Note: the PDK is modified. The flow below ran on IHP SG13G2 with a modified .lib file, in which the cells' delays, pin capacitances and power were randomly rescaled. The results are therefore not those of the original IHP SG13G2. The other PDK files (.lef, .gds, wire RC) are unchanged.

<file path="src/rtl/prefix_adder_backend_if.sv">
// ---------------------------------------------------------------------------
// prefix_adder_backend_if
// Operand and result handshake bundle for prefix_adder_backend.
//
// Both channels use the same valid/ready rule. The source raises valid and
// holds its payload stable until it sees valid & ready at a rising edge. The
// sink may raise or lower ready at any time. A transfer happens on exactly the
// edges where valid & ready are both high.
//
// Signals
//   in_valid / in_ready            operand channel handshake
//   in_a, in_b [WIDTH]             operand pair
//   in_tag [TAGW]                  user tag returned with the result
//   out_valid / out_ready          result channel handshake
//   out_sum [WIDTH], out_cout      a+b and carry out
//   out_tag [TAGW]                 tag of the result
// Modports
//   slave   the adder back end (consumes operands, produces results)
//   master  the environment (produces operands, consumes results)
// ---------------------------------------------------------------------------
interface prefix_adder_backend_if #(
    parameter int WIDTH = 64,
    parameter int TAGW  = 4
);
    logic             in_valid;
    logic             in_ready;
    logic [WIDTH-1:0] in_a;
    logic [WIDTH-1:0] in_b;
    logic [TAGW-1:0]  in_tag;
    logic             out_valid;
    logic             out_ready;
    logic [WIDTH-1:0] out_sum;
    logic             out_cout;
    logic [TAGW-1:0]  out_tag;

    modport slave (
        input  in_valid, in_a, in_b, in_tag, out_ready,
        output in_ready, out_valid, out_sum, out_cout, out_tag
    );

    modport master (
        output in_valid, in_a, in_b, in_tag, out_ready,
        input  in_ready, out_valid, out_sum, out_cout, out_tag
    );
endinterface

</file>
<file path="src/rtl/prefix_adder_backend.sv">
// ---------------------------------------------------------------------------
// prefix_adder_backend
// Front end and back end around a non-stallable pipelined parallel-prefix
// adder core. Operands are encoded into per-bit kill/generate/propagate pairs
// for the core. A shadow pipe carries each operation's valid bit, its
// propagate vector and its tag alongside the core. When an operation leaves
// the core, its resolved carries are recombined into sum/cout and written
// into a show-ahead result FIFO. Issue credits equal to the FIFO depth mean
// the core can never deliver a result that has no FIFO slot.
//
// Ports
//   clk                    rising-edge clock
//   reset                  asynchronous active-high reset
//   bus (slave)            operand and result handshakes
//   kgp_to_core            encoded operands, pair [2i+1:2i] per bit:
//                          G=11, K=00, P=01
//   kgp_from_core          resolved core output, LAT cycles after input
//   o_dbg_credits          current issue-credit count
//   o_dbg_core_unresolved  high when a valid op leaves the core with any pair
//                          still in the P state
// ---------------------------------------------------------------------------
module prefix_adder_backend #(
    parameter int WIDTH = 64,
    parameter int LAT   = 5,
    parameter int DEPTH = 8,
    parameter int TAGW  = 4
) (
    input  logic                         clk,
    input  logic                         reset,
    prefix_adder_backend_if.slave        bus,
    output logic [2*WIDTH-1:0]           kgp_to_core,
    input  logic [2*WIDTH-1:0]           kgp_from_core,
    output logic [$clog2(DEPTH+1)-1:0]   o_dbg_credits,
    output logic                         o_dbg_core_unresolved
);
    localparam int CW = $clog2(DEPTH + 1);
    localparam int PW = (DEPTH > 1) ? $clog2(DEPTH) : 1;

    // Handshake qualifiers
    logic             w_fire;
    logic             w_pop;
    logic             w_push;
    logic             w_empty;
    logic             w_full;

    // Credits and FIFO bookkeeping
    logic [CW-1:0]    r_credits;
    logic [CW-1:0]    r_count;
    logic [PW-1:0]    r_wr_ptr;
    logic [PW-1:0]    r_rd_ptr;

    // Shadow pipe, one entry per core register stage
    logic [LAT-1:0]   r_sh_vld;
    logic [WIDTH-1:0] r_sh_p   [LAT];
    logic [TAGW-1:0]  r_sh_tag [LAT];

    // Result recombination
    logic [WIDTH:0]   w_carry;
    logic             w_unres;
    logic [WIDTH-1:0] w_sum;
    logic             w_cout;

    // FIFO storage
    logic [WIDTH-1:0] r_mem_sum  [DEPTH];
    logic             r_mem_cout [DEPTH];
    logic [TAGW-1:0]  r_mem_tag  [DEPTH];

    function automatic logic [PW-1:0] ptr_inc(input logic [PW-1:0] p);
        return (p == PW'(DEPTH - 1)) ? '0 : p + PW'(1);
    endfunction

    // in_ready depends only on the registered credit count, so there is no
    // combinational path from out_ready back to in_ready.
    assign bus.in_ready = (r_credits != '0);
    assign w_fire       = bus.in_valid & bus.in_ready;
    assign w_empty      = (r_count == '0);
    assign w_full       = (r_count == CW'(DEPTH));
    assign w_pop        = ~w_empty & bus.out_ready;
    assign w_push       = r_sh_vld[LAT-1];

    assign o_dbg_credits = r_credits;

    // Operand encoding: bit 1 = a&b (generate), bit 0 = a|b. This yields
    // G=11, K=00 and P=01 directly. Carry-in is implicitly zero.
    always_comb begin
        kgp_to_core = '0;
        for (int i = 0; i < WIDTH; i++) begin
            kgp_to_core[2*i+1] = bus.in_a[i] & bus.in_b[i];
            kgp_to_core[2*i]   = bus.in_a[i] | bus.in_b[i];
        end
    end

    // Every core position resolves to K or G. The high bit of pair i is the
    // carry into bit i+1. Both bits of a pair must agree; any disagreement is
    // flagged on the debug output.
    always_comb begin
        w_carry = '0;
        w_unres = 1'b0;
        for (int i = 0; i < WIDTH; i++) begin
            w_carry[i+1] = kgp_from_core[2*i+1];
            w_unres      = w_unres | (kgp_from_core[2*i+1] ^ kgp_from_core[2*i]);
        end
    end

    assign w_sum                 = r_sh_p[LAT-1] ^ w_carry[WIDTH-1:0];
    assign w_cout                = w_carry[WIDTH];
    assign o_dbg_core_unresolved = r_sh_vld[LAT-1] & w_unres;

    // Shadow pipe. Stage 0 loads on every edge, so idle cycles carry vld=0.
    // Whatever the core emits for those slots is discarded.
    always_ff @(posedge clk or posedge reset) begin
        if (reset) begin
            r_sh_vld <= '0;
            for (int s = 0; s < LAT; s++) begin
                r_sh_p[s]   <= '0;
                r_sh_tag[s] <= '0;
            end
        end else begin
            r_sh_vld[0] <= w_fire;
            r_sh_p[0]   <= bus.in_a ^ bus.in_b;
            r_sh_tag[0] <= bus.in_tag;
            for (int s = 1; s < LAT; s++) begin
                r_sh_vld[s] <= r_sh_vld[s-1];
                r_sh_p[s]   <= r_sh_p[s-1];
                r_sh_tag[s] <= r_sh_tag[s-1];
            end
        end
    end

    // Credits: one per FIFO slot. An op gives up its credit when it issues
    // and gets it back when its result is popped.
    always_ff @(posedge clk or posedge reset) begin
        if (reset) begin
            r_credits <= CW'(DEPTH);
        end else if (w_fire && !w_pop) begin
            r_credits <= r_credits - CW'(1);
        end else if (!w_fire && w_pop) begin
            r_credits <= r_credits + CW'(1);
        end
    end

    // Result FIFO. Storage is cleared on reset so the outputs read 0 until
    // the first result arrives.
    always_ff @(posedge clk or posedge reset) begin
        if (reset) begin
            r_wr_ptr <= '0;
            r_rd_ptr <= '0;
            r_count  <= '0;
            for (int k = 0; k < DEPTH; k++) begin
                r_mem_sum[k]  <= '0;
                r_mem_cout[k] <= 1'b0;
                r_mem_tag[k]  <= '0;
            end
        end else begin
            if (w_push) begin
                r_mem_sum[r_wr_ptr]  <= w_sum;
                r_mem_cout[r_wr_ptr] <= w_cout;
                r_mem_tag[r_wr_ptr]  <= r_sh_tag[LAT-1];
                r_wr_ptr             <= ptr_inc(r_wr_ptr);
            end
            if (w_pop) begin
                r_rd_ptr <= ptr_inc(r_rd_ptr);
            end
            if (w_push && !w_pop) begin
                r_count <= r_count + CW'(1);
            end else if (!w_push && w_pop) begin
                r_count <= r_count - CW'(1);
            end
        end
    end

    assign bus.out_valid = ~w_empty;
    assign bus.out_sum   = r_mem_sum[r_rd_ptr];
    assign bus.out_cout  = r_mem_cout[r_rd_ptr];
    assign bus.out_tag   = r_mem_tag[r_rd_ptr];

    // A push into a full FIFO is only legal when a pop happens on the same edge.
    a_no_overflow: assert property (@(posedge clk) disable iff (reset)
        !(w_push && w_full && !w_pop));

    // Every credit is in exactly one place: free, in flight, or queued.
    a_credit_conservation: assert property (@(posedge clk) disable iff (reset)
        ($countones(r_sh_vld) + int'(r_count) + int'(r_credits)) == DEPTH);

endmodule

</file>
<file path="src/flat_wrapper.sv">
// flat-port wrapper written by rule: the top's interface ports become plain ports
module prefix_adder_backend_flat 
#(
    parameter int WIDTH = 64,
    parameter int LAT   = 5,
    parameter int DEPTH = 8,
    parameter int TAGW  = 4
)
  (clk, reset, kgp_to_core, kgp_from_core, o_dbg_credits, o_dbg_core_unresolved, bus_in_valid, bus_in_a, bus_in_b, bus_in_tag, bus_out_ready, bus_in_ready, bus_out_valid, bus_out_sum, bus_out_cout, bus_out_tag);
  prefix_adder_backend_if #(.WIDTH(WIDTH), .TAGW(TAGW)) bus_i ();
  input  logic clk;
  input  logic reset;
  output logic [2*WIDTH-1:0] kgp_to_core;
  input  logic [2*WIDTH-1:0] kgp_from_core;
  output logic [$clog2(DEPTH+1)-1:0] o_dbg_credits;
  output logic o_dbg_core_unresolved;
  input wire logic [$bits(bus_i.in_valid)-1:0] bus_in_valid;
  input wire logic [$bits(bus_i.in_a)-1:0] bus_in_a;
  input wire logic [$bits(bus_i.in_b)-1:0] bus_in_b;
  input wire logic [$bits(bus_i.in_tag)-1:0] bus_in_tag;
  input wire logic [$bits(bus_i.out_ready)-1:0] bus_out_ready;
  output wire logic [$bits(bus_i.in_ready)-1:0] bus_in_ready;
  output wire logic [$bits(bus_i.out_valid)-1:0] bus_out_valid;
  output wire logic [$bits(bus_i.out_sum)-1:0] bus_out_sum;
  output wire logic [$bits(bus_i.out_cout)-1:0] bus_out_cout;
  output wire logic [$bits(bus_i.out_tag)-1:0] bus_out_tag;
  assign bus_i.in_valid = bus_in_valid;
  assign bus_i.in_a = bus_in_a;
  assign bus_i.in_b = bus_in_b;
  assign bus_i.in_tag = bus_in_tag;
  assign bus_i.out_ready = bus_out_ready;
  assign bus_in_ready = bus_i.in_ready;
  assign bus_out_valid = bus_i.out_valid;
  assign bus_out_sum = bus_i.out_sum;
  assign bus_out_cout = bus_i.out_cout;
  assign bus_out_tag = bus_i.out_tag;
  prefix_adder_backend #(.WIDTH(WIDTH), .LAT(LAT), .DEPTH(DEPTH), .TAGW(TAGW)) u_core (.clk(clk), .reset(reset), .bus(bus_i), .kgp_to_core(kgp_to_core), .kgp_from_core(kgp_from_core), .o_dbg_credits(o_dbg_credits), .o_dbg_core_unresolved(o_dbg_core_unresolved));
endmodule
</file>
<file path="config.mk">
export PLATFORM = ihp-sg13g2
export DESIGN_NAME = prefix_adder_backend_flat
export DESIGN_NICKNAME = d
export VERILOG_FILES = /design/src/rtl/prefix_adder_backend_if.sv /design/src/rtl/prefix_adder_backend.sv /design/src/flat_wrapper.sv
export SDC_FILE = /design/constraint.sdc
export NUM_CORES = 2
export LEC_CHECK = 0
export BUFFER_PORTS_ARGS = -buffer_cell sg13g2_buf_2
export CAP_MARGIN = 0
export CORE_ASPECT_RATIO = 2
export CORE_MARGIN = 17
export CORE_UTILIZATION = 45
export CTS_CLUSTER_SIZE = 6
export DETAILED_ROUTE_END_ITERATION = 10
export HOLD_SLACK_MARGIN = 0.02
export LIB_FILES = /design/modified/sg13g2_stdcell_typ_1p20V_25C.lib
export PLACE_DENSITY_LB_ADDON = 0.25
export SLEW_MARGIN = 20
export SYNTH_ARGS = -nofsm -noshare
export SYNTH_HDL_FRONTEND = slang
export SYNTH_SLANG_ARGS = --single-unit
</file>
<file path="constraint.sdc">
create_clock -name clk -period 23.1 [get_ports clk]
set_input_delay 4.62 -clock clk [delete_from_list [all_inputs] [get_ports clk]]
set_output_delay 4.62 -clock clk [all_outputs]
set_load 0.02 [all_outputs]
</file>
<file path="ihp-sg13g2_excerpts/config.mk">
# From ihp-sg13g2/config.mk (excerpt)
# A value set with ?= is a default, which the design's own settings replace.
export DONT_USE_CELLS += \
sg13g2_lgcp_1 \
sg13g2_sighold \
sg13g2_slgcp_1 \
sg13g2_dfrbp_2
export CORE_MARGIN ?= 17.5
export PLACE_DENSITY ?= 0.65
export MIN_ROUTING_LAYER    ?= Metal2
export MAX_ROUTING_LAYER    ?= Metal5
</file>
<file path="ihp-sg13g2_excerpts/tech.lef">
# From ihp-sg13g2/lef/sg13g2_tech.lef (excerpt)
LAYER Metal2
  TYPE ROUTING ;
  DIRECTION VERTICAL ;
  PITCH 0.48 ;
  WIDTH 0.20 ;
END Metal2
LAYER Metal3
  TYPE ROUTING ;
  DIRECTION HORIZONTAL ;
  PITCH 0.42 ;
  WIDTH 0.20 ;
END Metal3
LAYER Metal4
  TYPE ROUTING ;
  DIRECTION VERTICAL ;
  PITCH 0.48 ;
  WIDTH 0.20 ;
END Metal4
LAYER Metal5
  TYPE ROUTING ;
  DIRECTION HORIZONTAL ;
  PITCH 0.42 ;
  WIDTH 0.20 ;
END Metal5
# From ihp-sg13g2/lef/sg13g2_stdcell.lef (excerpt)
SITE CoreSite
  CLASS CORE ;
  SIZE 0.48 BY 3.78 ;
END CoreSite
</file>
<file path="ihp-sg13g2_excerpts/setRC.tcl">
# From ihp-sg13g2/setRC.tcl (excerpt)
# kohm/um and pF/um, for estimates until the routed wires are extracted.
set_layer_rc -layer Metal2 -resistance 2.53519E-03 -capacitance 1.69121E-04
set_layer_rc -layer Metal3 -resistance 1.54329E-03 -capacitance 1.82832E-04
set_layer_rc -layer Metal4 -resistance 6.31424E-04 -capacitance 1.66454E-04
set_layer_rc -layer Metal5 -resistance 6.84051E-04 -capacitance 8.57431E-05
set_wire_rc -signal -resistance 2.07259E-03 -capacitance 1.73072E-04
set_wire_rc -clock -resistance 2.48603E-03 -capacitance 1.44812E-04
</file>
<file path="ihp-sg13g2_excerpts/modified/cells.lib">
/* Modified .lib (not the original IHP SG13G2 values) */
/* Excerpt of the modified library that the flow read. It holds, for a selection of cell families,
   the type with the most total area after synthesis. Some cells of the worst setup path after
   layout are included. Delay tables are given for some arcs of that path, cut to the rows and
   columns near its slews and loads. Of an arc's conditions, only those that set its delay on the
   path are kept. Further tables are examples, with their first few index points only. Everything
   else is left out. */
/* /design/modified/sg13g2_stdcell_typ_1p20V_25C.lib (modified) */
library (sg13g2_stdcell_typ_1p20V_25C) {
  delay_model : table_lookup;
  capacitive_load_unit (1,pf);
  leakage_power_unit : "1pW";
  time_unit : "1ns";
  voltage_unit : "1V";
  nom_voltage : 1.2;
  power_lut_template (POWER_7x7ds1) {
    variable_1 : input_transition_time;
    variable_2 : total_output_net_capacitance;
  }
  lu_table_template (TIMING_DELAY_7x7ds1) {
    variable_1 : input_net_transition;
    variable_2 : total_output_net_capacitance;
  }
  power_lut_template (passive_POWER_7x1ds1) {
    variable_1 : input_transition_time;
  }
  cell (sg13g2_a21oi_1) {
    area : 9.072;
    cell_leakage_power : 107.608;
    pin (Y) {
      direction : "output";
      function : "!((A1*A2)+B1)";
      max_capacitance : 0.3;
      timing () {
        related_pin : "A1";
        timing_sense : negative_unate;
        timing_type : combinational;
        cell_rise (TIMING_DELAY_7x7ds1) {
          index_1 ("0.0186, 0.0966, 0.174");
          index_2 ("0.001, 0.0234, 0.039");
          values ( \
            "0.0576995, 0.219805, 0.330545", \
            "0.0893568, 0.259729, 0.370991", \
            "0.106686, 0.293296, 0.405974" \
          );
        }
      }
      internal_power () {
        related_pin : "B1";
        rise_power (POWER_7x7ds1) {
          index_1 ("0.0186, 0.0966");
          index_2 ("0.001, 0.0234, 0.039");
          values ( \
            "0.00222683, 0.00267113, 0.00263014", \
            "0.0021678, 0.00242401, 0.0024717" \
          );
        }
      }
    }
    pin (A1) {
      direction : "input";
      capacitance : 0.00265225;
    }
    pin (A2) {
      direction : "input";
      capacitance : 0.00268355;
    }
    pin (B1) {
      direction : "input";
      capacitance : 0.0025329;
    }
  }
  cell (sg13g2_and2_1) {
    area : 9.072;
    cell_leakage_power : 210.543;
    pin (X) {
      direction : "output";
      function : "(A*B)";
      max_capacitance : 0.3;
      timing () {
        related_pin : "A";
        timing_sense : positive_unate;
        timing_type : combinational;
        cell_rise (TIMING_DELAY_7x7ds1) {
          index_1 ("0.0186, 0.0966");
          index_2 ("0.001, 0.0234, 0.039");
          values ( \
            "0.0729272, 0.14859, 0.196664", \
            "0.108336, 0.18507, 0.233059" \
          );
        }
      }
    }
    pin (A) {
      direction : "input";
      capacitance : 0.00223745;
    }
    pin (B) {
      direction : "input";
      capacitance : 0.00223179;
    }
  }
  cell (sg13g2_buf_2) {
    area : 9.072;
    pin (X) {
      direction : "output";
      function : "A";
      max_capacitance : 0.6;
      timing () {
        related_pin : "A";
        timing_sense : positive_unate;
        timing_type : combinational;
        cell_fall (TIMING_DELAY_7x7ds1) {
          index_1 ("0.0186, 0.0966, 0.174");
          index_2 ("0.001, 0.0468");
          values ( \
            "0.0708153, 0.142179", \
            "0.112901, 0.185773", \
            "0.140571, 0.215652" \
          );
        }
      }
    }
    pin (A) {
      direction : "input";
      capacitance : 0.00201683;
    }
  }
  cell (sg13g2_buf_8) {
    area : 23.5872;
    cell_leakage_power : 602.64;
    pin (X) {
      direction : "output";
      function : "A";
      max_capacitance : 2.4;
    }
    pin (A) {
      direction : "input";
      capacitance : 0.00659565;
    }
  }
  cell (sg13g2_dfrbpq_1) {
    area : 48.9888;
    cell_leakage_power : 571.778;
    pin (Q) {
      direction : "output";
      function : "IQ";
      max_capacitance : 0.3;
      timing () {
        related_pin : "CLK";
        timing_sense : non_unate;
        timing_type : rising_edge;
        cell_rise (TIMING_DELAY_7x7ds1) {
          index_1 ("0.0186, 0.0966");
          index_2 ("0.001, 0.0234");
          values ( \
            "0.164128, 0.232634", \
            "0.203577, 0.272687" \
          );
        }
      }
    }
    pin (CLK) {
      direction : "input";
      capacitance : 0.00188338;
      internal_power () {
        rise_power (passive_POWER_7x1ds1) {
          index_1 ("0.0186, 0.0966");
          values ( \
            "0.00684902, 0.00660951" \
          );
        }
      }
    }
    pin (D) {
      direction : "input";
      capacitance : 0.000965342;
    }
    pin (RESET_B) {
      direction : "input";
      capacitance : 0.00345893;
    }
    ff (IQ,IQN) {
      clear : "RESET_B'";
      clocked_on : "CLK";
      next_state : "D";
    }
  }
  cell (sg13g2_inv_1) {
    area : 5.4432;
    cell_leakage_power : 57.3329;
    pin (Y) {
      direction : "output";
      function : "!(A)";
      max_capacitance : 0.3;
      timing () {
        related_pin : "A";
        timing_sense : negative_unate;
        timing_type : combinational;
        cell_rise (TIMING_DELAY_7x7ds1) {
          index_1 ("0.0186, 0.0966, 0.174");
          index_2 ("0.001, 0.0234, 0.039");
          values ( \
            "0.0259115, 0.10697, 0.161453", \
            "0.0501901, 0.160498, 0.217151", \
            "0.0623187, 0.202898, 0.266159" \
          );
        }
      }
    }
    pin (A) {
      direction : "input";
      capacitance : 0.00283878;
    }
  }
  cell (sg13g2_mux4_1) {
    area : 38.1024;
    cell_leakage_power : 637.016;
    pin (X) {
      direction : "output";
      function : "(A0*(!S0*!S1))+(A1*(S0*!S1))+(A2*(!S0*S1))+(A3*(S0*S1))";
      max_capacitance : 0.3;
      timing () {
        related_pin : "A0";
        timing_sense : positive_unate;
        timing_type : combinational;
        cell_rise (TIMING_DELAY_7x7ds1) {
          index_1 ("0.0186, 0.0966");
          index_2 ("0.001, 0.0234, 0.039");
          values ( \
            "0.109994, 0.17374, 0.209714", \
            "0.136357, 0.20021, 0.236198" \
          );
        }
      }
      internal_power () {
        related_pin : "S1";
        rise_power (POWER_7x7ds1) {
          index_1 ("0.0186, 0.0966, 0.174");
          index_2 ("0.001, 0.0234, 0.039");
          values ( \
            "0.00661846, 0.00688475, 0.00692542", \
            "0.00687958, 0.00720212, 0.0072233", \
            "0.00712162, 0.00736557, 0.00742965" \
          );
        }
      }
    }
    pin (A0) {
      direction : "input";
      capacitance : 0.00228157;
    }
    pin (A1) {
      direction : "input";
      capacitance : 0.00226299;
    }
    pin (A2) {
      direction : "input";
      capacitance : 0.00228046;
    }
    pin (A3) {
      direction : "input";
      capacitance : 0.0023311;
    }
    pin (S0) {
      direction : "input";
      capacitance : 0.006764;
    }
    pin (S1) {
      direction : "input";
      capacitance : 0.0041148;
    }
  }
  cell (sg13g2_nand2_1) {
    area : 7.2576;
    cell_leakage_power : 122.681;
    pin (Y) {
      direction : "output";
      function : "!(A*B)";
      max_capacitance : 0.3;
    }
    pin (A) {
      direction : "input";
      capacitance : 0.00210673;
    }
    pin (B) {
      direction : "input";
      capacitance : 0.00217403;
    }
  }
  cell (sg13g2_nand4_1) {
    area : 10.8864;
    pin (Y) {
      direction : "output";
      function : "!(A*B*C*D)";
      max_capacitance : 0.3;
      timing () {
        related_pin : "B";
        timing_sense : negative_unate;
        timing_type : combinational;
        cell_fall (TIMING_DELAY_7x7ds1) {
          index_1 ("0.3294, 0.6408, 1.263");
          index_2 ("0.0234, 0.039, 0.0648");
          values ( \
            "0.31914, 0.431376, 0.610003", \
            "0.398887, 0.524337, 0.714549", \
            "0.519909, 0.673543, 0.892411" \
          );
        }
      }
    }
    pin (A) {
      direction : "input";
      capacitance : 0.00209585;
    }
    pin (B) {
      direction : "input";
      capacitance : 0.00219755;
    }
    pin (C) {
      direction : "input";
      capacitance : 0.00221122;
    }
    pin (D) {
      direction : "input";
      capacitance : 0.00218952;
    }
  }
  cell (sg13g2_nor2_1) {
    area : 7.2576;
    cell_leakage_power : 88.7281;
    pin (Y) {
      direction : "output";
      function : "!(A+B)";
      max_capacitance : 0.3;
    }
    pin (A) {
      direction : "input";
      capacitance : 0.00279743;
    }
    pin (B) {
      direction : "input";
      capacitance : 0.00268554;
    }
  }
  cell (sg13g2_nor4_1) {
    area : 10.8864;
    pin (Y) {
      direction : "output";
      function : "!(A+B+C+D)";
      max_capacitance : 0.3;
      timing () {
        related_pin : "B";
        timing_sense : negative_unate;
        timing_type : combinational;
        cell_rise (TIMING_DELAY_7x7ds1) {
          index_1 ("0.0186, 0.0966, 0.174, 0.3294");
          index_2 ("0.039, 0.0648, 0.108");
          values ( \
            "0.594721, 0.91572, 1.4529", \
            "0.623225, 0.944712, 1.48253", \
            "0.645897, 0.967744, 1.50542", \
            "0.68933, 1.01149, 1.55406" \
          );
        }
      }
      timing () {
        related_pin : "C";
        timing_sense : negative_unate;
        timing_type : combinational;
        cell_rise (TIMING_DELAY_7x7ds1) {
          index_1 ("0.3294, 0.6408");
          index_2 ("0.001, 0.0234");
          values ( \
            "0.173059, 0.492098", \
            "0.208304, 0.586601" \
          );
        }
      }
    }
    pin (A) {
      direction : "input";
      capacitance : 0.00274781;
    }
    pin (B) {
      direction : "input";
      capacitance : 0.00276276;
    }
    pin (C) {
      direction : "input";
      capacitance : 0.00273454;
    }
    pin (D) {
      direction : "input";
      capacitance : 0.00260598;
    }
  }
  cell (sg13g2_o21ai_1) {
    area : 9.072;
    cell_leakage_power : 153.234;
    pin (Y) {
      direction : "output";
      function : "!((A1+A2)*B1)";
      max_capacitance : 0.3;
      timing () {
        related_pin : "A1";
        timing_sense : negative_unate;
        timing_type : combinational;
        cell_rise (TIMING_DELAY_7x7ds1) {
          index_1 ("0.0186, 0.0966");
          index_2 ("0.001, 0.0234, 0.039");
          values ( \
            "0.0768677, 0.257171, 0.380632", \
            "0.109651, 0.294437, 0.418223" \
          );
        }
      }
    }
    pin (A1) {
      direction : "input";
      capacitance : 0.00310183;
    }
    pin (A2) {
      direction : "input";
      capacitance : 0.00307335;
    }
    pin (B1) {
      direction : "input";
      capacitance : 0.00295286;
    }
  }
  cell (sg13g2_or2_1) {
    area : 9.072;
    cell_leakage_power : 159.704;
    pin (X) {
      direction : "output";
      function : "(A+B)";
      max_capacitance : 0.3;
      timing () {
        related_pin : "A";
        timing_sense : positive_unate;
        timing_type : combinational;
        cell_rise (TIMING_DELAY_7x7ds1) {
          index_1 ("0.0186, 0.0966");
          index_2 ("0.001, 0.0234, 0.039");
          values ( \
            "0.0417114, 0.0905323, 0.122673", \
            "0.0692125, 0.118421, 0.1506" \
          );
        }
      }
    }
    pin (A) {
      direction : "input";
      capacitance : 0.00244406;
    }
    pin (B) {
      direction : "input";
      capacitance : 0.00227415;
    }
  }
  cell (sg13g2_xor2_1) {
    area : 14.5152;
    cell_leakage_power : 280.922;
    pin (X) {
      direction : "output";
      function : "(A^B)";
      max_capacitance : 0.3;
      timing () {
        related_pin : "A";
        timing_sense : positive_unate;
        timing_type : combinational;
        when : "!B";
        cell_fall (TIMING_DELAY_7x7ds1) {
          index_1 ("0.0186, 0.0966");
          index_2 ("0.001, 0.0234");
          values ( \
            "0.101682, 0.17306", \
            "0.135235, 0.20779" \
          );
        }
      }
    }
    pin (A) {
      direction : "input";
      capacitance : 0.00540055;
    }
    pin (B) {
      direction : "input";
      capacitance : 0.00482747;
    }
  }
}
</file>
# results with the modified .lib
# Word-level counts from Yosys, hierarchy flattened
# Index checks and enable logic that the tools add are counted.
# totals
ff_bits,911
latchBits,0
ramBits,0
mem_bits_ro,0
input_bits,264
out_inout_bits,204
wordCells,349
n_memories,0
# op_classes
add_sub_neg,6
mul,0
div_mod_pow,0
magnitude_cmp,3
n_eq_ne,2
n_shift,0
mux,24
bitwise,263
reduce_logical,12
# op_table
cell,count
$bwmux W512,1
$bmux W64 S3,1
$demux W64 S3,1
$mux W64,3
$xor A64 B64 Y64,2
$or A1 B1 Y1,127
$and A1 B1 Y1,67
$xor A1 B1 Y1,64
$bwmux W32,1
$mux W4,7
$bmux W4 S3,1
$demux W4 S3,1
$add A4 B1 Y4 const B,2
$bwmux W8,1
$ge A4 B4 Y1 const B,2
$not A3 Y4,2
$sub A4 B1 Y4 const B,2
$add A3 B1 Y3 const B,2
$eq A3 B3 Y1 const B,2
$mux W3,2
$logic_and A1 B1 Y1,5
$logic_not A4 Y1,1
$lt A4 B1 Y1 const B,1
$reduce_bool A2 Y1,2
other kinds (6),10

# Logic depth before layout (Yosys ltp)
# logic_depth
depth_word,65
mapped_depth,9
mapped_depth_nobuf,5

# Least setup slack after synthesis
# Ideal clock, no wire load.
# synth_path
path_kind,input port to output port
start,in kgp_from_core[127]
end,out o_dbg_core_unresolved
arrival_time_ns,5.285
required_ns,18.480
setup_slack_ns,13.195
stages,6
n_path_buf,1
cell_sequence,buf_2 > xor2_1 > nor4_1 > nand4_1 > nor4_1 > nor2_1
# synth_between
elab_chain_len,3
# synth_lines
element,line_no,source
from (decl),flat_wrapper.sv:14,input logic [2*WIDTH-1:0] kgp_from_core;
$xor A1 B1 Y1,prefix_adder_backend.sv:101,w_unres = w_unres | (kgp_from_core[2*i+1] ^ kgp_from_core[2*i]);
$or A1 B1 Y1,prefix_adder_backend.sv:101,
$and A1 B1 Y1,prefix_adder_backend.sv:107,assign o_dbg_core_unresolved = r_sh_vld[LAT-1] & w_unres;
to (decl),flat_wrapper.sv:16,output logic o_dbg_core_unresolved;
# No other way between the ends.

# Worst setup path in the final report
# layout_path
start,in kgp_from_core[83]
end,out o_dbg_core_unresolved
# layout_between
elab_chain_len,25
# layout_lines
element,line_no
$xor A1 B1 Y1,prefix_adder_backend.sv:101
$or A1 B1 Y1 (23 in series),prefix_adder_backend.sv:101
$and A1 B1 Y1,prefix_adder_backend.sv:107
# No other way between the ends.

# Cells and area after synthesis, for the excerpt's cell types
# synth_cells_by_type
cell_type,count,total_area_um2
dfrbpq_1,911,44628.8
mux4_1,138,5258.1
a21oi_1,317,2875.8
nor2_1,321,2329.7
xor2_1,130,1887.0
buf_8,75,1769.0
o21ai_1,192,1741.8
nand2_1,197,1429.7
and2_1,66,598.8
or2_1,64,580.6
buf_2,43,390.1
nor4_1,20,217.7
nand4_1,8,87.1
inv_1,6,32.7
types not in the excerpt (17),351,4799.1
total,2839,68626.0

# Worst setup path after layout, arc by arc
# Loads are pin plus wire capacitance. Wire resistance can move a delay away from a plain table lookup.
# layout_launch
path_kind,input port to output port
input_arrival_ns,4.6200
# layout_path_arcs
cell_type,pins,edges,input_wire_delay_ns,in_slew_ns,load_pF,arc_delay_ns
buf_2,A to X,fall to fall,0.0000,0.0001,0.0133,0.0798
xor2_1,A to X,fall to fall,0.0001,0.0370,0.0116,0.1435
nor4_1,B to Y,fall to rise,0.0002,0.0986,0.0446,0.6926
nand4_1,B to Y,rise to fall,0.0034,0.8214,0.0292,0.4832
nor4_1,C to Y,fall to rise,0.0015,0.3800,0.0132,0.3584
nor2_1,B to Y,rise to fall,0.0003,0.3283,0.0027,0.0840
buf_2,A to X,fall to fall,0.0000,0.0670,0.0309,0.1436
# layout_capture
arrival_time_ns,6.6115
required_ns,18.4800
setup_slack_ns,11.8685

# results with the modified .lib
==> impl_metrics.csv <==
group,metric,value,unit
detailed_routing,route.metal4.wl,1720,um
clock_network,ctsHoldBuffers,0,
global_route,antenna_found_initial,2,
worst_hold_path,hold_path_startpoint,"u_core.r_sh_p[107]$_DFF_PP0_",
timing,finalWorstSetupSlack,11870,ps
timing,report.final.hold_viol_count,0,
synth,synth_cell_type_count,31,
floorplan,die_h,586,um
synth,synth_nets,3103,
floorplan,start_util,0.454,
floorplan,io_pins,468,
global_route,grt.overflow.total,0,
global_route,grt_pass1_vias,25300,
detailed_routing,drt_iter0_drc,1151,
synth,synthCells,2839,
global_route,grt_usage,0.0927,
setup_path,reg2reg_depth,11,
placement,dpl_cell_area,0.0722,mm^2
timing,rsz0062_at_grt,"false",
timing,maxSlewHeadroom,0.629,
clock_network,post-cts-setup-buffers,0,
flow_run,maxCapViolCount,0,
clock_network,htreeDepth,5,
clock_network,clkTransAtPathRegs,30,ps
synth,yosysSeqAreaShare,0.650,
worst_hold_path,min_path_cells,0,
timing,final.period_utilization,0.486,
global_route,grt_pass1_wl,197000,um
pwr,p_int,3.03,mW
worst_hold_path,hold_class,"flip-flop to flip-flop",
outcome,failed_checks,"max-fanout violations",
clock_network,cts_tree,"done",
pwr,cellLeakagePower,6330,nW
finish,stdcell_count,3644,
pwr,clockPowerShare,0.287,
clock_network,cts-resized-gates,0,
timing,setup_viol,0,
setup_path,startpoint,"kgp_from_core[83]",
timing,slew_viol_final,0,
timing,tightest_slew,931,ps
timing,fanout_violations,1,
finish,antenna_cells,0,
floorplan,die-area,0.182,mm^2
setup_path,worstPathRequired,18480,ps
synth,ys_warn_count,1,
synth,syn_area,0.0686,mm^2
clock_network,clock_latency,450,ps
floorplan,coreArea,0.151,mm^2
outcome,status,"finished, violations left",
timing,clock_skew,16.8,ps
clock_network,cts_max_path_buffers,4,
detailed_routing,metal2_length,76700,um
finish,final_common_cell,"dfrbpq_1",
finish,fill_cells,7628,
detailed_routing,routed_wl,132000,um
pwr,p_comb_frac,0.272,
finish,layout_common_cells,"dfrbpq_1 (911), buf_2 (468), buf_1 (380)",
pwr,irDropWorstVdd,1.07,mV
setup_path,worstPathArrival,6610,ps
detailed_routing,highest_layer,"Metal4",
clock_network,cts_buffers,201,
setup_path,crit_type,"input port to primary output",
timing,min_period,11230,ps
detailed_routing,wl_metal3,53100,um
pwr,swShare,0.287,
placement,port_buffers,467,
clock_network,clkSinkCount,911,
setup_path,cp-start-kind,"input port",
timing,fmax,89.0,MHz
floorplan,die_x,310,um
placement,dp_cells,3434,
setup_path,endpoint_kind,"primary output",
detailed_routing,vias,24000,
detailed_routing,first_pass_iters,5,
finish,nNetsFinal,3901,
finish,fin_area,0.0816,mm^2
floorplan,nWellTaps,0,
detailed_routing,drcViolationCount,0,
global_route,grt_start_max_net_pins,17,
placement,place_hpwl,101000,um
floorplan,num_rows,145,
synth,syn_area_per_cell,24.2,um^2
finish,drive_above_1_share,0.187,
finish,multi_input_area,0.0205,mm^2
placement,dp_slack,11650,ps
finish,seqCellArea,0.0446,mm^2
pwr,switching_power,1.22,mW
clock_network,clockRootBuffer,"buf_16",
placement,place_congestion,0.597,
timing,finalSetupTns,0,ps
finish,area_growth,19.0,%
setup_path,critical_path.max_fanout,2,
synth,ys_ff_latch,911,
detailed_routing,antenna_left,0,
detailed_routing,post_drt_wl_per_cell,36.1,um
pwr,power_density,52.1,mW/mm^2
detailed_routing,viasPerCell,6.58,
setup_path,r2r-start,"u_core.r_wr_ptr[2]$_DFFE_PP0P_",
pwr,sequentialPowerShare,0.441,
==> cell families (layout without fill, tap and decap cells) <==
| family | after synthesis | in the layout | share of synthesized area |
|---|---|---|---|
| mux | 257 | 257 | 0.108 |
| compound gates | 510 | 510 | 0.0674 |
| buf+inv | 258 | 1063 | 0.0509 |
| xor+xnor | 204 | 204 | 0.0431 |
| simple gates | 699 | 699 | 0.0801 |
| flops | 911 | 911 | 0.650 |
==> power by group through the flow <==
stage	combinational [mW]	clock (mW)	sequential, mW
2_1_floorplan	0.831	0	1.89
3_3_place_gp	1.15	0	1.86
3_5_place_dp	1.18	0	1.88
4_1_cts	1.19	1.23	1.88
5_1_grt	1.29	1.29	1.91
6_report	1.16	1.22	1.87
==> registers in the layout, indices dropped and copies added (netlist names) <==
signal and count:
u_core.r_count 4, u_core.r_rd_ptr 3, u_core.r_sh_p 320, u_core.r_wr_ptr 3, u_core.r_sh_tag 20, u_core.o_dbg_credits 4, u_core.r_mem_sum 512, u_core.r_sh_vld 5
u_core.r_mem_tag 32, u_core.r_mem_cout 8
==> metrics by stage <==
| step | power, mW | hold slack, ps | utilization |
|---|---|---|---|
| floorplan | 2.72 | 191 | - |
| global placement | 3.01 | 192 | 0.478 |
| detailed placement | 3.06 | 192 | 0.478 |
| CTS | 4.29 | 191 | 0.541 |
| global route | 4.49 | 197 | 0.541 |
| finish | 4.25 | 196 | 0.541 |
==> per-layer routing <==
| metal | track usage | vias to the layer above |
|---|---|---|
| Metal5 | 0 | - |
| Metal1 | - | 12200 |
| Metal4 | 0.000162 | 0 |
| Metal3 | 0.135 | 292 |
| Metal2 | 0.247 | 11500 |
==> worst max-delay path, cell delays in order <==
cell     delay [ps]
buf_2            80
xor2_1          140
nor4_1          690
nand4_1         480
nor4_1          360
nor2_1           80
buf_2           140
==> synth_stat cells <==
cell,n,area share
dfrbpq_1,911,0.65
nor2_1,321,0.034
a21oi_1,317,0.042
nand2_1,197,0.021
o21ai_1,192,0.025
mux4_1,138,0.077
xor2_1,130,0.027
mux2_1,119,0.031
buf_1,93,0.0098
buf_8,75,0.026
xnor2_1,74,0.016
and2_1,66,0.0087
or2_1,64,0.0085
buf_2,43,0.0057
buf_4,40,0.0085
nor4_1,20,0.0032
nand4_1,8,0.0013
inv_1,6,0.00048
nand3_1,6,0.00079
nand2b_1,3,0.00040
nor2_2,3,0.00048
nor2b_1,3,0.00040
nand3b_1,2,0.00037
a22oi_1,1,0.00016
and3_1,1,0.00019
buf_16,1,0.00066
nor2b_2,1,0.00019
nor3_1,1,0.00013
nor3_2,1,0.00024
nor4_2,1,0.00032
or4_1,1,0.00021
==> layout make-up <==
cell class | instances | share of cell area
inverters | 6 | 0.000400
multi-input cells | 1670 | 0.251
clock buffers | 210 | 0.116
flip-flops and latches | 911 | 0.547
repair buffers | 847 | 0.0857
==> final timing paths <==
check | to | slack [ps]
max | o_dbg_core_unresolved | 11870
min in group asynchronous | u_core.r_sh_p[74]$_DFF_PP0_ | 4550
max in group asynchronous | u_core.r_mem_sum[50]$_DFFE_PP0P_ | 16450
min reg2reg | u_core.r_sh_p[43]$_DFF_PP0_ | 200
max reg2reg | u_core.r_mem_sum[403]$_DFFE_PP0P_ | 20620
min | u_core.r_sh_p[43]$_DFF_PP0_ | 200
(Power assumes the default switching activity.)
